==> src/rtl/mig_u_fetch_if.sv <==
// Mig-U fetch stage bus: reset/redirect control, instruction memory port and
// the instruction handshake toward decode. The fetch stage uses the master view.
interface mig_u_fetch_if #(
    parameter int unsigned ADDR_WIDTH = 32
);
    localparam int unsigned PW = ADDR_WIDTH - 2;

    logic [PW-1:0] rst_addr;
    logic          redirect_valid;
    logic [PW-1:0] redirect_addr;

    logic          imem_req_valid;
    logic          imem_req_ready;
    logic [PW-1:0] imem_req_addr;
    logic          imem_rsp_valid;
    logic [31:0]   imem_rsp_data;
    logic          imem_rsp_err;

    logic          insn_valid;
    logic          insn_ready;
    logic [31:0]   insn;
    logic [PW-1:0] insn_pc;
    logic          insn_fault;

    modport master (
        input  rst_addr, redirect_valid, redirect_addr,
        input  imem_req_ready, imem_rsp_valid, imem_rsp_data, imem_rsp_err,
        input  insn_ready,
        output imem_req_valid, imem_req_addr,
        output insn_valid, insn, insn_pc, insn_fault
    );

    modport slave (
        output rst_addr, redirect_valid, redirect_addr,
        output imem_req_ready, imem_rsp_valid, imem_rsp_data, imem_rsp_err,
        output insn_ready,
        input  imem_req_valid, imem_req_addr,
        input  insn_valid, insn, insn_pc, insn_fault
    );
endinterface

==> src/rtl/mig_u_fetch.sv <==
// Mig-U instruction fetch stage: credit-limited in-order requests, a small
// instruction FIFO toward decode, redirect flush with stale-response dropping,
// and halt-on-fault until the next redirect.
module mig_u_fetch #(
    parameter int unsigned ADDR_WIDTH = 32,
    parameter int unsigned BUF_DEPTH  = 2
) (
    input  logic          clk,
    input  logic          rst,
    mig_u_fetch_if.master fetch_bus
);
    localparam int unsigned PW   = ADDR_WIDTH - 2;
    localparam int unsigned PtrW = $clog2(BUF_DEPTH);
    localparam int unsigned CntW = $clog2(BUF_DEPTH + 1);

    typedef enum logic [0:0] {StRun, StHalt} state_e;

    state_e          state_q;
    logic [PW-1:0]   pc_q, pc_d;
    logic [PW-1:0]   rsp_pc_q, rsp_pc_d;
    logic [CntW-1:0] out_q, out_d;
    logic [CntW-1:0] drop_q, drop_d;
    logic [CntW-1:0] cnt_q, cnt_d;
    logic [PtrW-1:0] wr_ptr_q, wr_ptr_d;
    logic [PtrW-1:0] rd_ptr_q, rd_ptr_d;

    logic [31:0]          buf_data_q [BUF_DEPTH];
    logic [PW-1:0]        buf_pc_q   [BUF_DEPTH];
    logic [BUF_DEPTH-1:0] buf_err_q;

    logic insn_valid;
    logic pop;
    logic credit_ok;
    logic req_fire;
    logic push;

    // A same-cycle dequeue frees its credit immediately so 1-cycle memory sustains 1 IPC.
    assign insn_valid = !rst && (cnt_q != '0);
    assign pop        = insn_valid && fetch_bus.insn_ready;
    assign credit_ok  = (32'(out_q) + 32'(cnt_q)) < (BUF_DEPTH + 32'(pop));
    assign req_fire   = fetch_bus.imem_req_valid && fetch_bus.imem_req_ready;
    // Only responses of the current path land in the buffer; a redirect flushes this cycle's.
    assign push       = fetch_bus.imem_rsp_valid && (drop_q == '0) && !fetch_bus.redirect_valid;

    assign fetch_bus.imem_req_valid = !rst && (state_q == StRun) && !fetch_bus.redirect_valid
                                      && credit_ok;
    assign fetch_bus.imem_req_addr  = rst ? '0 : pc_q;
    assign fetch_bus.insn_valid     = insn_valid;
    assign fetch_bus.insn           = insn_valid ? buf_data_q[rd_ptr_q] : '0;
    assign fetch_bus.insn_pc        = insn_valid ? buf_pc_q[rd_ptr_q] : '0;
    assign fetch_bus.insn_fault     = insn_valid && buf_err_q[rd_ptr_q];

    // Next-state for PCs, credit counters and FIFO pointers.
    always_comb begin
        pc_d     = pc_q;
        rsp_pc_d = rsp_pc_q;
        out_d    = out_q + CntW'(req_fire) - CntW'(fetch_bus.imem_rsp_valid);
        drop_d   = drop_q;
        cnt_d    = cnt_q;
        wr_ptr_d = wr_ptr_q;
        rd_ptr_d = rd_ptr_q;
        if (fetch_bus.redirect_valid) begin
            pc_d     = fetch_bus.redirect_addr;
            rsp_pc_d = fetch_bus.redirect_addr;
            // Everything still in flight belongs to the abandoned path.
            drop_d   = out_d;
            cnt_d    = '0;
            wr_ptr_d = '0;
            rd_ptr_d = '0;
        end else begin
            if (req_fire) begin
                pc_d = pc_q + PW'(1);
            end
            if (push) begin
                rsp_pc_d = rsp_pc_q + PW'(1);
                wr_ptr_d = wr_ptr_q + PtrW'(1);
            end
            if (pop) begin
                rd_ptr_d = rd_ptr_q + PtrW'(1);
            end
            if (fetch_bus.imem_rsp_valid && (drop_q != '0)) begin
                drop_d = drop_q - CntW'(1);
            end
            cnt_d = cnt_q + CntW'(push) - CntW'(pop);
        end
    end

    // Control state, including the RUN/HALT machine.
    always_ff @(posedge clk) begin
        if (rst) begin
            state_q  <= StRun;
            pc_q     <= fetch_bus.rst_addr;
            rsp_pc_q <= fetch_bus.rst_addr;
            out_q    <= '0;
            drop_q   <= '0;
            cnt_q    <= '0;
            wr_ptr_q <= '0;
            rd_ptr_q <= '0;
        end else begin
            pc_q     <= pc_d;
            rsp_pc_q <= rsp_pc_d;
            out_q    <= out_d;
            drop_q   <= drop_d;
            cnt_q    <= cnt_d;
            wr_ptr_q <= wr_ptr_d;
            rd_ptr_q <= rd_ptr_d;
            unique case (state_q)
                StRun: begin
                    if (!fetch_bus.redirect_valid && push && fetch_bus.imem_rsp_err) begin
                        state_q <= StHalt;
                    end
                end
                StHalt: begin
                    if (fetch_bus.redirect_valid) begin
                        state_q <= StRun;
                    end
                end
                default: state_q <= StRun;
            endcase
        end
    end

    // Buffer storage; faulting entries carry a zero instruction word.
    always_ff @(posedge clk) begin
        if (push) begin
            buf_data_q[wr_ptr_q] <= fetch_bus.imem_rsp_err ? '0 : fetch_bus.imem_rsp_data;
            buf_pc_q[wr_ptr_q]   <= rsp_pc_q;
            buf_err_q[wr_ptr_q]  <= fetch_bus.imem_rsp_err;
        end
    end

    // A response may only answer an accepted request.
    a_rsp_has_req: assert property (@(posedge clk) disable iff (rst)
        fetch_bus.imem_rsp_valid |-> (out_q != '0));

    // Credits must keep the buffer from overflowing.
    a_no_overflow: assert property (@(posedge clk) disable iff (rst)
        (push && !pop) |-> (cnt_q != CntW'(BUF_DEPTH)));
endmodule

==> src/flat_wrapper.sv <==
// flat-port wrapper written by rule: the top's interface ports become plain ports
module mig_u_fetch_flat 
#(
    parameter int unsigned ADDR_WIDTH = 32,
    parameter int unsigned BUF_DEPTH  = 2
)
  (clk, rst, fetch_bus_rst_addr, fetch_bus_redirect_valid, fetch_bus_redirect_addr, fetch_bus_imem_req_ready, fetch_bus_imem_rsp_valid, fetch_bus_imem_rsp_data, fetch_bus_imem_rsp_err, fetch_bus_insn_ready, fetch_bus_imem_req_valid, fetch_bus_imem_req_addr, fetch_bus_insn_valid, fetch_bus_insn, fetch_bus_insn_pc, fetch_bus_insn_fault);
  mig_u_fetch_if #(.ADDR_WIDTH(ADDR_WIDTH)) fetch_bus_i ();
  input  logic clk;
  input  logic rst;
  input wire logic [$bits(fetch_bus_i.rst_addr)-1:0] fetch_bus_rst_addr;
  input wire logic [$bits(fetch_bus_i.redirect_valid)-1:0] fetch_bus_redirect_valid;
  input wire logic [$bits(fetch_bus_i.redirect_addr)-1:0] fetch_bus_redirect_addr;
  input wire logic [$bits(fetch_bus_i.imem_req_ready)-1:0] fetch_bus_imem_req_ready;
  input wire logic [$bits(fetch_bus_i.imem_rsp_valid)-1:0] fetch_bus_imem_rsp_valid;
  input wire logic [$bits(fetch_bus_i.imem_rsp_data)-1:0] fetch_bus_imem_rsp_data;
  input wire logic [$bits(fetch_bus_i.imem_rsp_err)-1:0] fetch_bus_imem_rsp_err;
  input wire logic [$bits(fetch_bus_i.insn_ready)-1:0] fetch_bus_insn_ready;
  output wire logic [$bits(fetch_bus_i.imem_req_valid)-1:0] fetch_bus_imem_req_valid;
  output wire logic [$bits(fetch_bus_i.imem_req_addr)-1:0] fetch_bus_imem_req_addr;
  output wire logic [$bits(fetch_bus_i.insn_valid)-1:0] fetch_bus_insn_valid;
  output wire logic [$bits(fetch_bus_i.insn)-1:0] fetch_bus_insn;
  output wire logic [$bits(fetch_bus_i.insn_pc)-1:0] fetch_bus_insn_pc;
  output wire logic [$bits(fetch_bus_i.insn_fault)-1:0] fetch_bus_insn_fault;
  assign fetch_bus_i.rst_addr = fetch_bus_rst_addr;
  assign fetch_bus_i.redirect_valid = fetch_bus_redirect_valid;
  assign fetch_bus_i.redirect_addr = fetch_bus_redirect_addr;
  assign fetch_bus_i.imem_req_ready = fetch_bus_imem_req_ready;
  assign fetch_bus_i.imem_rsp_valid = fetch_bus_imem_rsp_valid;
  assign fetch_bus_i.imem_rsp_data = fetch_bus_imem_rsp_data;
  assign fetch_bus_i.imem_rsp_err = fetch_bus_imem_rsp_err;
  assign fetch_bus_i.insn_ready = fetch_bus_insn_ready;
  assign fetch_bus_imem_req_valid = fetch_bus_i.imem_req_valid;
  assign fetch_bus_imem_req_addr = fetch_bus_i.imem_req_addr;
  assign fetch_bus_insn_valid = fetch_bus_i.insn_valid;
  assign fetch_bus_insn = fetch_bus_i.insn;
  assign fetch_bus_insn_pc = fetch_bus_i.insn_pc;
  assign fetch_bus_insn_fault = fetch_bus_i.insn_fault;
  mig_u_fetch #(.ADDR_WIDTH(ADDR_WIDTH), .BUF_DEPTH(BUF_DEPTH)) u_core (.clk(clk), .rst(rst), .fetch_bus(fetch_bus_i));
endmodule
==> config.mk <==
export PLATFORM = asap7
export DESIGN_NAME = mig_u_fetch_flat
export DESIGN_NICKNAME = d
export VERILOG_FILES = /design/src/rtl/mig_u_fetch_if.sv /design/src/rtl/mig_u_fetch.sv /design/src/flat_wrapper.sv
export SDC_FILE = /design/constraint.sdc
export NUM_CORES = 1
export LEC_CHECK = 0
export BUFFER_PORTS_ARGS = -buffer_cell BUFx2_ASAP7_75t_R
export CAP_MARGIN = 10
export CELL_PAD_IN_SITES_DETAIL_PLACEMENT = 1
export CELL_PAD_IN_SITES_GLOBAL_PLACEMENT = 1
export CORE_ASPECT_RATIO = 1.75
export CORE_MARGIN = 1.2
export CORE_UTILIZATION = 30
export CORNER = TC
export CTS_CLUSTER_DIAMETER = 20
export DETAILED_ROUTE_END_ITERATION = 6
export PLACE_DENSITY = 0.6
export SYNTH_ARGS = -nofsm -noshare
export SYNTH_HDL_FRONTEND = slang
export SYNTH_SLANG_ARGS = --single-unit
==> constraint.sdc <==
# times in ps, capacitances in fF
create_clock -name clk -period 340 [get_ports clk]
set_clock_uncertainty 5 [all_clocks]
set_input_delay 34 -clock clk [delete_from_list [all_inputs] [get_ports clk]]
set_output_delay 34 -clock clk [all_outputs]
set_load 5 [all_outputs]
==> summary.txt, run 1 <==
Synthesis Warnings - 1
IO Count - 194
wire per inst - 2.239 µm
flops & latches, synth - 196
via count of the routed design - 11.73k
Post-DRT Antenna Nets - 0
diodes inserted - 0
max-cap viol count - 0
Core ar. - 486.6 µm²
total track usage - 7.909%
combinational share of power - 23.5%
total die area - 608.7 µm²
Setup CP Type - flop to output port
Worst-path clk slew - 14 ps
Synth area leader - DFFHQNx1
sequential area share after synthesis - 38.70%
Hold Violations, Final - 0
vias in the first global route - 11.81k
Initial DRT Pass Iterations - 4
Area growth syn-to-layout - 33.28%
Achievable Freq - 2968 MHz
FF-to-FF End - u_core.rsp_pc_q[15]$_DFFE_PP_
CTS Root Buffer Type - BUFx8
period utilisation layout - 99.11%
r2r setup slk - 5 ps
H-tree depth - 4
worst slew pin tran - 162.8 ps
total gr overflow - 0
Num CTS Buffers - 17
CP top delay family - flip-flops
Final Cell Area - 196.8 µm²
NetSw - 0.6378 mW
Nets - 1665
DRC - 0
CTS tree - done
Placed Instance Area - 169.6 µm²
Critical Path AT - 298 ps
CTS Sinks - 196
port bufs - 193
Worst EP required - 301 ps
ratio of cells with drive above 1 in the final layout - 50.25%
Via density - 6.537
outcome - complete, no violations
Synth Area per Inst - 0.1265 µm²
largest net degree at the start of global routing - 58
Synth top area share - 38.70%
Worst VDD drop - 5.366 mV
min Tclk post-route - 337.0 ps
Cell variety after synth - 31
crit path launch type - flop
Hold Slack - 5.200 ps
Bufs and invs on worst path - 2
Gate Count Post-Synth - 1168
R2R depth - 7
1st-iter DRT viols - 219
Slowest-stage cell, CP - DFFHQNx3
Slew Limit Fails - 0
final setup vio count - 0
pwr dens - 11990 nW/µm²
Tightest Hold Check Type - primary input to flop
Net Sw Frac - 27.03%
worst-path fanout max - 42
Placer Congestion - 0.5243
sequential power share - 43.8%
Hold Path End - u_core.buf_data_q[0][10]$_DFFE_PP_
maximum root-to-sink buffer count - 2
top cells by area, synth - DFFHQNx1 39%, AO21x1 7.2%, NAND2x1 6.9%
Clock Latency Late Sink - 85 ps
Hold Path Depth - 4
clock power share - 32.7%
CP max stage delay - 82 ps
leakage - 199.2 nW
first-pass GRT wire length - 6.146 mm
die height - 31.75 µm
CP endpoint kind - output port
Initial Utilization - 30.35%
Post-Route WL - 4.016 mm
Cell Rows - 108
RSZ-0062 raised after global routing - yes
top_reg_cell synth - DFFHQNx1
Synth Cell Area - 147.7 µm²
Detail Placement HPWL - 2.711 mm
fill count - 3029
r2r startpoint - u_core.rsp_pc_q[1]$_DFFE_PP_
worst rel slew slack - 49.11%
async set-reset flop share out of synthesis - 0%
Die W - 19.17 µm
startpoint of the worst hold path - fetch_bus_imem_rsp_data[10]
CP cell instances - BUFx10 -> NAND2x1 -> OA211x2 -> BUFx2
Syn Nets - 1267
Pint - 1.721 mW
how the worst max path moves through the flow:
stage	slack (ps)	cells past startpoint	from	end
floorplan	-21	9	u_core.rsp_pc_q[0]$_DFFE_PP_	u_core.rsp_pc_q[29]$_DFFE_PP_
global placement	1	8	u_core.rsp_pc_q[3]$_DFFE_PP_	u_core.rsp_pc_q[16]$_DFFE_PP_
detailed placement	-2	8	u_core.rsp_pc_q[2]$_DFFE_PP_	u_core.rsp_pc_q[16]$_DFFE_PP_
CTS	-4	6	u_core.cnt_q[1]$_SDFF_PP0_	fetch_bus_insn_fault
global route	-7	4	flop	fetch_bus_insn[22]
finish	3	4	flop	fetch_bus_insn[30]
logic make-up (layout without fill, tap and decap cells):
| kind of cell | after synthesis | after routing | share of synthesized area (%) |
|---|---|---|---|
| AOI/OAI and AO/OA | 410 | 410 | 30.51 |
| DFF | 196 | 196 | 38.70 |
| buffers and inverters | 179 | 589 | 7.177 |
| xor gates and xnor gates | 6 | 6 | 0.6515 |
| and+or+nand+nor | 377 | 377 | 22.96 |
tightest hold or removal path, stage by stage:
cell and delay, ps:
BUFx2 15, BUFx2 17, AND2x2 18, AO21x1 19
layout make-up:
class	count	area, µm²	share of cell area, %
clock buffers	29	7.815	3.970
flip-flops and latches	196	57.18	29.05
repair buffers	467	40.82	20.74
inverters	91	3.980	2.022
multi-input cells	793	80.54	40.92
clock inverters	2	0.2041	0.1037
well taps	216	6.299	3.200
metrics by stage:
stage	setup slack (ps)	power (mW)	cells	setup TNS, ps	utilization [%]
finish	3.023	2.359	1794	0	40.46
global placement	1.468	1.548	1571	0	34.86
global route	-7.085	2.428	1794	-144.0	40.46
floorplan	-20.56	1.450	1168	-87.99	-
detailed placement	-1.681	1.555	1571	-1.681	34.86
CTS	-4.188	2.362	1788	-77.37	39.66
power by group through the flow:
stage               clock network, mW  logic, mW  registers [mW]
global route                    0.800      0.586            1.04
floorplan                           0      0.398            1.05
global placement                    0      0.498            1.05
detailed placement                  0      0.503            1.05
finish                          0.771      0.555            1.03
CTS                             0.782      0.549            1.03
what timing repair did:
action                                  in CTS  in global routing
resized for setup                           48                105
endpoints found under the hold margin      110                  1
cloned                                       5                  3
hold buffers                               169                  1
setup buffers                               12                  3
pin swaps                                   10                 12
endpoints found under the setup margin      69                 72
Yosys cell counts, types with 19 or more instances:
| master | count |
|---|---|
| OAI21x1 | 29 |
| NOR2x1 | 77 |
| AO21x1 | 121 |
| OR4x1 | 19 |
| NAND2x1 | 117 |
| INVx1 | 91 |
| OA21x2 | 85 |
| BUFx2 | 82 |
| OR3x1 | 30 |
| DFFHQNx1 | 196 |
| AND2x2 | 97 |
| AOI22x1 | 52 |
| AOI21x1 | 33 |
| OA211x2 | 72 |
registers in the layout, indices dropped and copies added, names as in the netlist, named ones only:
register,count
u_core.state_q,1
u_core.cnt_q,2
u_core.out_q,2
u_core.pc_q,30
u_core.buf_data_q,64
u_core.rd_ptr_q,1
u_core.wr_ptr_q,1
u_core.buf_pc_q,60
u_core.rsp_pc_q,30
u_core.drop_q,2
u_core.buf_err_q,2
cell usage in the layout, fill, tap and decap left out, types with 52 or more instances in the layout:
| master | Yosys | routed |
|---|---|---|
| NOR2x1 | 77 | 77 |
| BUFx2 | 82 | 314 |
| AND2x2 | 97 | 96 |
| NAND2x1 | 117 | 108 |
| OA211x2 | 72 | 72 |
| OA21x2 | 85 | 85 |
| DFFHQNx1 | 196 | 195 |
| BUFx3 | 4 | 101 |
| INVx1 | 91 | 91 |
| AO21x1 | 121 | 121 |
| AOI22x1 | 52 | 52 |
routing by layer:
| layer | share of wire (%) | up-vias | routed length [µm] | GRT usage (%) |
|---|---|---|---|---|
| M4 | 6.9 | 65 | 277 | 2.646 |
| M3 | 52 | 431 | 2089 | 17.56 |
| M6 | 0.025 | 2 | 1 | 0 |
| M2 | 39 | 6433 | 1569 | 16.16 |
| M5 | 1.9 | 3 | 77 | 1.775 |
| M7 | 0 | - | 0 | 0 |
| M1 | - | 4793 | - | - |
No activity file was read; power rests on OpenSTA's default activity.
==> run 2, diff against run 1 <==
- BUFFER_PORTS_ARGS: -buffer_cell BUFx2_ASAP7_75t_R -> -buffer_cell BUFx4_ASAP7_75t_R
- CORE_UTILIZATION: 30 -> 41
- PLACE_DENSITY: 0.6 -> 0.77
==> run 2 against run 1 <==
  * Critical path type is now flop to flop
  * Setup slack worse by 9.7 ps
  * Non-clock buffer count is 100 lower
  * Design area is 2.5% lower
  * Sequential cell count stayed put
  * Core utilization is 14 points higher
  * Total power is 0.26% lower
  * Register-to-register slack worse by 12 ps
  * The run now ends with negative setup slack unresolved
  * Fmax is 2.8% lower
==> summary.txt, run 2 (synthesis gave the netlist of run 1 again) <==
outcome - finished with violations
failing checks - negative setup slack
CP endpoint kind - flop
ratio of cells with drive above 1 in the final layout - 46.28%
Final Cell Area - 192.0 µm²
min Tclk post-route - 346.7 ps
vias in the first global route - 11.45k
Initial Utilization - 41.71%
Core ar. - 354.1 µm²
final setup vio count - 15
commonest non-fill, non-tap cell in the layout - DFFHQNx1
worst-path fanout max - 5
Cell Rows - 92
Worst EP required - 399 ps
Worst VDD drop - 4.744 mV
Critical Path AT - 406 ps
port bufs - 193
IO Count - 194
Placed Instance Area - 173.1 µm²
H-tree depth - 4
first-pass GRT wire length - 5.898 mm
Die W - 16.75 µm
wire per inst - 2.247 µm
Clock Latency Late Sink - 84 ps
total die area - 460.7 µm²
largest registers - u_core.buf_data_q: 64 flops, u_core.buf_pc_q: 60 flops
CTS Sinks - 196
Tightest Hold Check Type - primary input to flop
DRC - 0
leakage - 195.5 nW
Post-Route WL - 3.734 mm
worst rel slew slack - 58.10%
Post-DRT Antenna Nets - 0
Nets - 1565
pwr dens - 12260 nW/µm²
Detail Placement HPWL - 2.519 mm
total gr overflow - 0
CTS tree - done
RSZ-0062 raised after global routing - yes
total track usage - 9.764%
Num CTS Buffers - 17
Setup CP Type - flop to flop
worst slew pin tran - 134.1 ps
1st-iter DRT viols - 178
max-cap viol count - 0
diodes inserted - 0
number of flip-flops under the largest register name - 64
Initial DRT Pass Iterations - 4
Via density - 6.890
Achievable Freq - 2884 MHz
most frequent cells in the layout - 194 x DFFHQNx1, 159 x BUFx4, 121 x AO21x1
period utilisation layout - 102.0%
die height - 27.51 µm
CTS Root Buffer Type - BUFx8
Area growth syn-to-layout - 29.97%
setup_tns - -43.68 ps
Hold Slack - 0.5661 ps
Slew Limit Fails - 0
Hold Violations, Final - 0
Placer Congestion - 0.5229
via count of the routed design - 11.45k
crit path launch type - flop
largest net degree at the start of global routing - 73
setup ws final - -6.686 ps
Most flops, register - u_core.buf_data_q
maximum root-to-sink buffer count - 2
Worst-path clk slew - 16 ps
run 2: changes by cell type in the layout (fill, tap and decap cells not counted), sizes merged:
cell     before  now
INV          93   95
CKINVDC       0    1
BUF         496  393
run 2: metrics by stage:
stage                     utilization [%]  worst slack, ps  power, mW  cells
after floorplan                         -           -20.56      1.450   1168
after global placement              48.88           -1.508      1.558   1518
after detailed placement            48.88           -5.227      1.568   1518
after CTS                           53.64           -2.698      2.359   1656
after global routing                54.21           -12.44      2.418   1662
final                               54.21           -6.686      2.353   1662
run 2: report_power, final:
| part | leakage [nW] | internal [mW] | switching, mW |
|---|---|---|---|
| clock network | 12.6 | 0.487 | 0.288 |
| logic | 138 | 0.298 | 0.248 |
| registers | 44.6 | 0.935 | 0.0982 |
| total | 195 | 1.72 | 0.634 |
run 2: critical path: stages (launching register included):
cell,delay (ps)
DFFHQNx1,54
OR4x2,52
OR5x1,68
OR3x2,49
NOR3x2,16
AND3x4,31
AND4x1,32
OR3x2,19
run 2: metal layers:
layer  vias to the layer above  routed length, µm  track usage [%]
M4                          60                289            3.189
M1                        4593                  -                -
M7                           -                  0                0
M5                           0                 67            2.017
M6                           0                  0                0
M3                         460               1937            21.23
M2                        6338               1440            20.80
run 2: area by class of cell:
type                            instances  area, µm²
Tap cell                              184      5.365
Sequential cell                       196      57.20
Fill cell                            2404      162.2
Inverter                               91      3.980
Timing Repair Buffer                  367      37.06
Clock buffer                           26      7.640
Clock inverter                          5     0.7144
Multi-Input combinational cell        793      80.00
run 2: worst paths after layout:
kind                                                       start                          endpoint  slack (ps)  depth (start not counted)
worst max register to register      u_core.rsp_pc_q[1]$_DFFE_PP_     u_core.rsp_pc_q[29]$_DFFE_PP_          -7                          7
worst min register to register  u_core.buf_pc_q[0][23]$_DFFE_PP_  u_core.buf_pc_q[0][23]$_DFFE_PP_          49                          1
worst min-delay path                  fetch_bus_redirect_addr[8]          u_core.pc_q[8]$_DFFE_PP_         0.6                          4
worst max-delay path                u_core.rsp_pc_q[1]$_DFFE_PP_     u_core.rsp_pc_q[29]$_DFFE_PP_          -7                          7
run 2: what timing repair did:
action	in CTS	in global routing
setup buffers	7	5
pin swaps	5	11
gates cloned	5	1
endpoints found under the hold margin	76	0
hold buffers	95	0
resized for setup	19	54
setup endpoints to repair	70	70
==> run 3, diff against run 2 <==
- CORE_UTILIZATION: 41 -> 45
- PLACE_DENSITY: 0.77 -> 0.8
- clock period: 340 -> 434 ps (I/O delays scaled with it)
==> run 3 against run 2 <==
  * The flow now finishes without violations
  * Total power down 26%
  * Critical path depth fell by 3
  * Sequential power is 20% lower
  * Register-to-register slack better by 52 ps
  * Final cell count is 7.2% lower
  * Sequential share of layout area rose by 2.2 points
  * Wire length fell by 8.3%
  * Clock power is 29% lower
  * Largest power group unchanged
  * Non-clock buffer count fell by 110
  * Clock-buffer cell count fell by 1
  * Sequential cell count did not move
==> summary.txt, run 3 (synthesis gave the netlist of run 1 again) <==
Placer Congestion - 0.5225
CP endpoint kind - output port
Core ar. - 323.3 µm²
Worst-path clk slew - 14 ps
pwr dens - 9799 nW/µm²
most frequent cells in the layout - 195 x DFFHQNx1, 193 x BUFx4, 121 x AO21x1
die height - 26.37 µm
worst rel slew slack - 47.73%
CP endpoint - fetch_bus_insn[13]
FF-to-FF End - u_core.rsp_pc_q[29]$_DFFE_PP_
CTS tree - done
largest net degree at the start of global routing - 67
max-cap viol count - 0
Initial Utilization - 45.68%
clock power share - 31.4%
Most flops, register - u_core.buf_data_q
M4 Routed Length - 285 µm
Setup CP Type - flop to output port
Die W - 16.09 µm
setup_tns - 0 ps
worst-path fanout max - 27
Worst EP required - 386 ps
Via density - 7.029
IO Count - 194
sequential power share - 46.9%
total gr overflow - 0
combinational share of power - 21.7%
Tightest Hold Check Type - primary input to flop
NetSw - 0.4761 mW
outcome - complete, no violations
number of flip-flops under the largest register name - 64
largest registers - u_core.buf_data_q: 64 flops, u_core.buf_pc_q: 60 flops
total die area - 424.3 µm²
diodes inserted - 0
RSZ-0062 raised after global routing - no
period utilisation layout - 93.77%
commonest non-fill, non-tap cell in the layout - DFFHQNx1
maximum root-to-sink buffer count - 2
worst slew pin tran - 167.3 ps
port bufs - 193
crit path from - u_core.cnt_q[0]$_SDFF_PP0_
WL M3 - 1.748 mm
CTS Hold Bufs - 43
Overall Power - 1.752 mW
Clock Latency Late Sink - 82 ps
Max Used Layer - M5
Slowest-stage cell, CP - DFFHQNx1
Nets - 1455
H-tree depth - 4
Pint - 1.276 mW
Hold Violations, Final - 0
Post-DRT Antenna Nets - 0
leakage - 172.3 nW
final setup vio count - 0
Net Sw Frac - 27.17%
r2r setup slk - 45 ps
Slew Limit Fails - 0
R2R depth - 7
Post-Route WL - 3.425 mm
setup bufs post-CTS - 0
via count of the routed design - 10.85k
Critical Path AT - 359 ps
wire per inst - 2.220 µm
fill count - 2245
r2r startpoint - u_core.rsp_pc_q[2]$_DFFE_PP_
Achievable Freq - 2457 MHz
Worst VDD drop - 3.481 mV
CTS Root Buffer Type - BUFx8
min Tclk post-route - 406.9 ps
1st-iter DRT viols - 195
post-CTS sizing - 0
crit path launch type - flop
total track usage - 9.766%
DRC - 0
ratio of cells with drive above 1 in the final layout - 41.84%
vias in the first global route - 10.79k
Area growth syn-to-layout - 21.07%
Cell Rows - 88
CP cell instances - AOI21x1 -> BUFx3 -> OA211x2 -> BUFx4
M2 wire length - 1.335 mm
CP max stage delay - 77 ps
Detail Placement HPWL - 2.464 mm
Num CTS Buffers - 17
utilization of the core after routing - 55.30%
Initial DRT Pass Iterations - 4
CTS Sinks - 196
first-pass GRT wire length - 5.433 mm
run 3: cell types whose count changed in the layout (fill, tap and decap cells not counted), moves of 2 or more:
| cell | delta |
|---|---|
| BUFx2 | -51 |
| BUFx3 | -46 |
| BUFx4 | +34 |
| BUFx4f | -21 |
| BUFx6f | -16 |
| BUFx24 | -4 |
| BUFx12f | -3 |
| BUFx10 | -2 |
| INVx3 | +2 |
run 3: worst min path at each step:
stage	from	to	slack, ps	cells after the start
6_report	fetch_bus_redirect_addr[29]	u_core.pc_q[29]$_DFFE_PP_	3	3
3_3_place_gp	u_core.buf_pc_q[0][12]$_DFFE_PP_	u_core.buf_pc_q[0][12]$_DFFE_PP_	49	1
2_1_floorplan	fetch_bus_imem_rsp_err	u_core.buf_err_q[0]$_DFFE_PP_	47	1
5_1_grt	fetch_bus_imem_rsp_data[3]	u_core.buf_data_q[0][3]$_DFFE_PP_	0.2	3
3_5_place_dp	u_core.buf_pc_q[0][24]$_DFFE_PP_	u_core.buf_pc_q[0][24]$_DFFE_PP_	50	1
4_1_cts	fetch_bus_insn_ready	u_core.cnt_q[1]$_SDFF_PP0_	0.4	3
run 3: layer usage:
metal  GRT usage [%]  up-vias
M6                 0        0
M7                 0        -
M1                 -     4372
M4             3.866       64
M2             20.41     5968
M3             20.95      442
M5             2.018        0
run 3: final cells by class:
cell class	instances	area (µm²)	share of cell area, %
clock buffer	25	6.838	3.824
clock inverter	5	0.4228	0.2365
inverter	91	3.980	2.226
multi-input combinational	793	79.94	44.71
sequential	196	57.18	31.98
tap	176	5.132	2.870
timing repair buffer	257	25.31	14.16
run 3: metrics by stage:
step	setup WS [ps]	instances	hold WS, ps	instance area (µm²)
floorplan	73.16	1168	46.60	147.7
global placement	52.95	1470	49.48	168.4
detailed placement	49.11	1470	49.95	168.4
CTS	23.36	1543	0.3798	178.8
global route	8.369	1543	0.2387	178.8
finish	27.06	1543	2.725	178.8
run 3: worst max-delay path, delay by kind of cell (launching register included):
kind | cells | cell delay (ps)
AOI/OAI and AO/OA | 2 | 104
buffers and inverters | 2 | 87
DFF | 1 | 77
run 3: power by group through the flow:
| stage | clock (mW) | combinational (mW) | sequential [mW] |
|---|---|---|---|
| after floorplan | 0 | 0.311 | 0.824 |
| after global placement | 0 | 0.366 | 0.836 |
| after detailed placement | 0 | 0.371 | 0.838 |
| after CTS | 0.556 | 0.382 | 0.823 |
| after global routing | 0.572 | 0.401 | 0.829 |
| final | 0.550 | 0.380 | 0.822 |
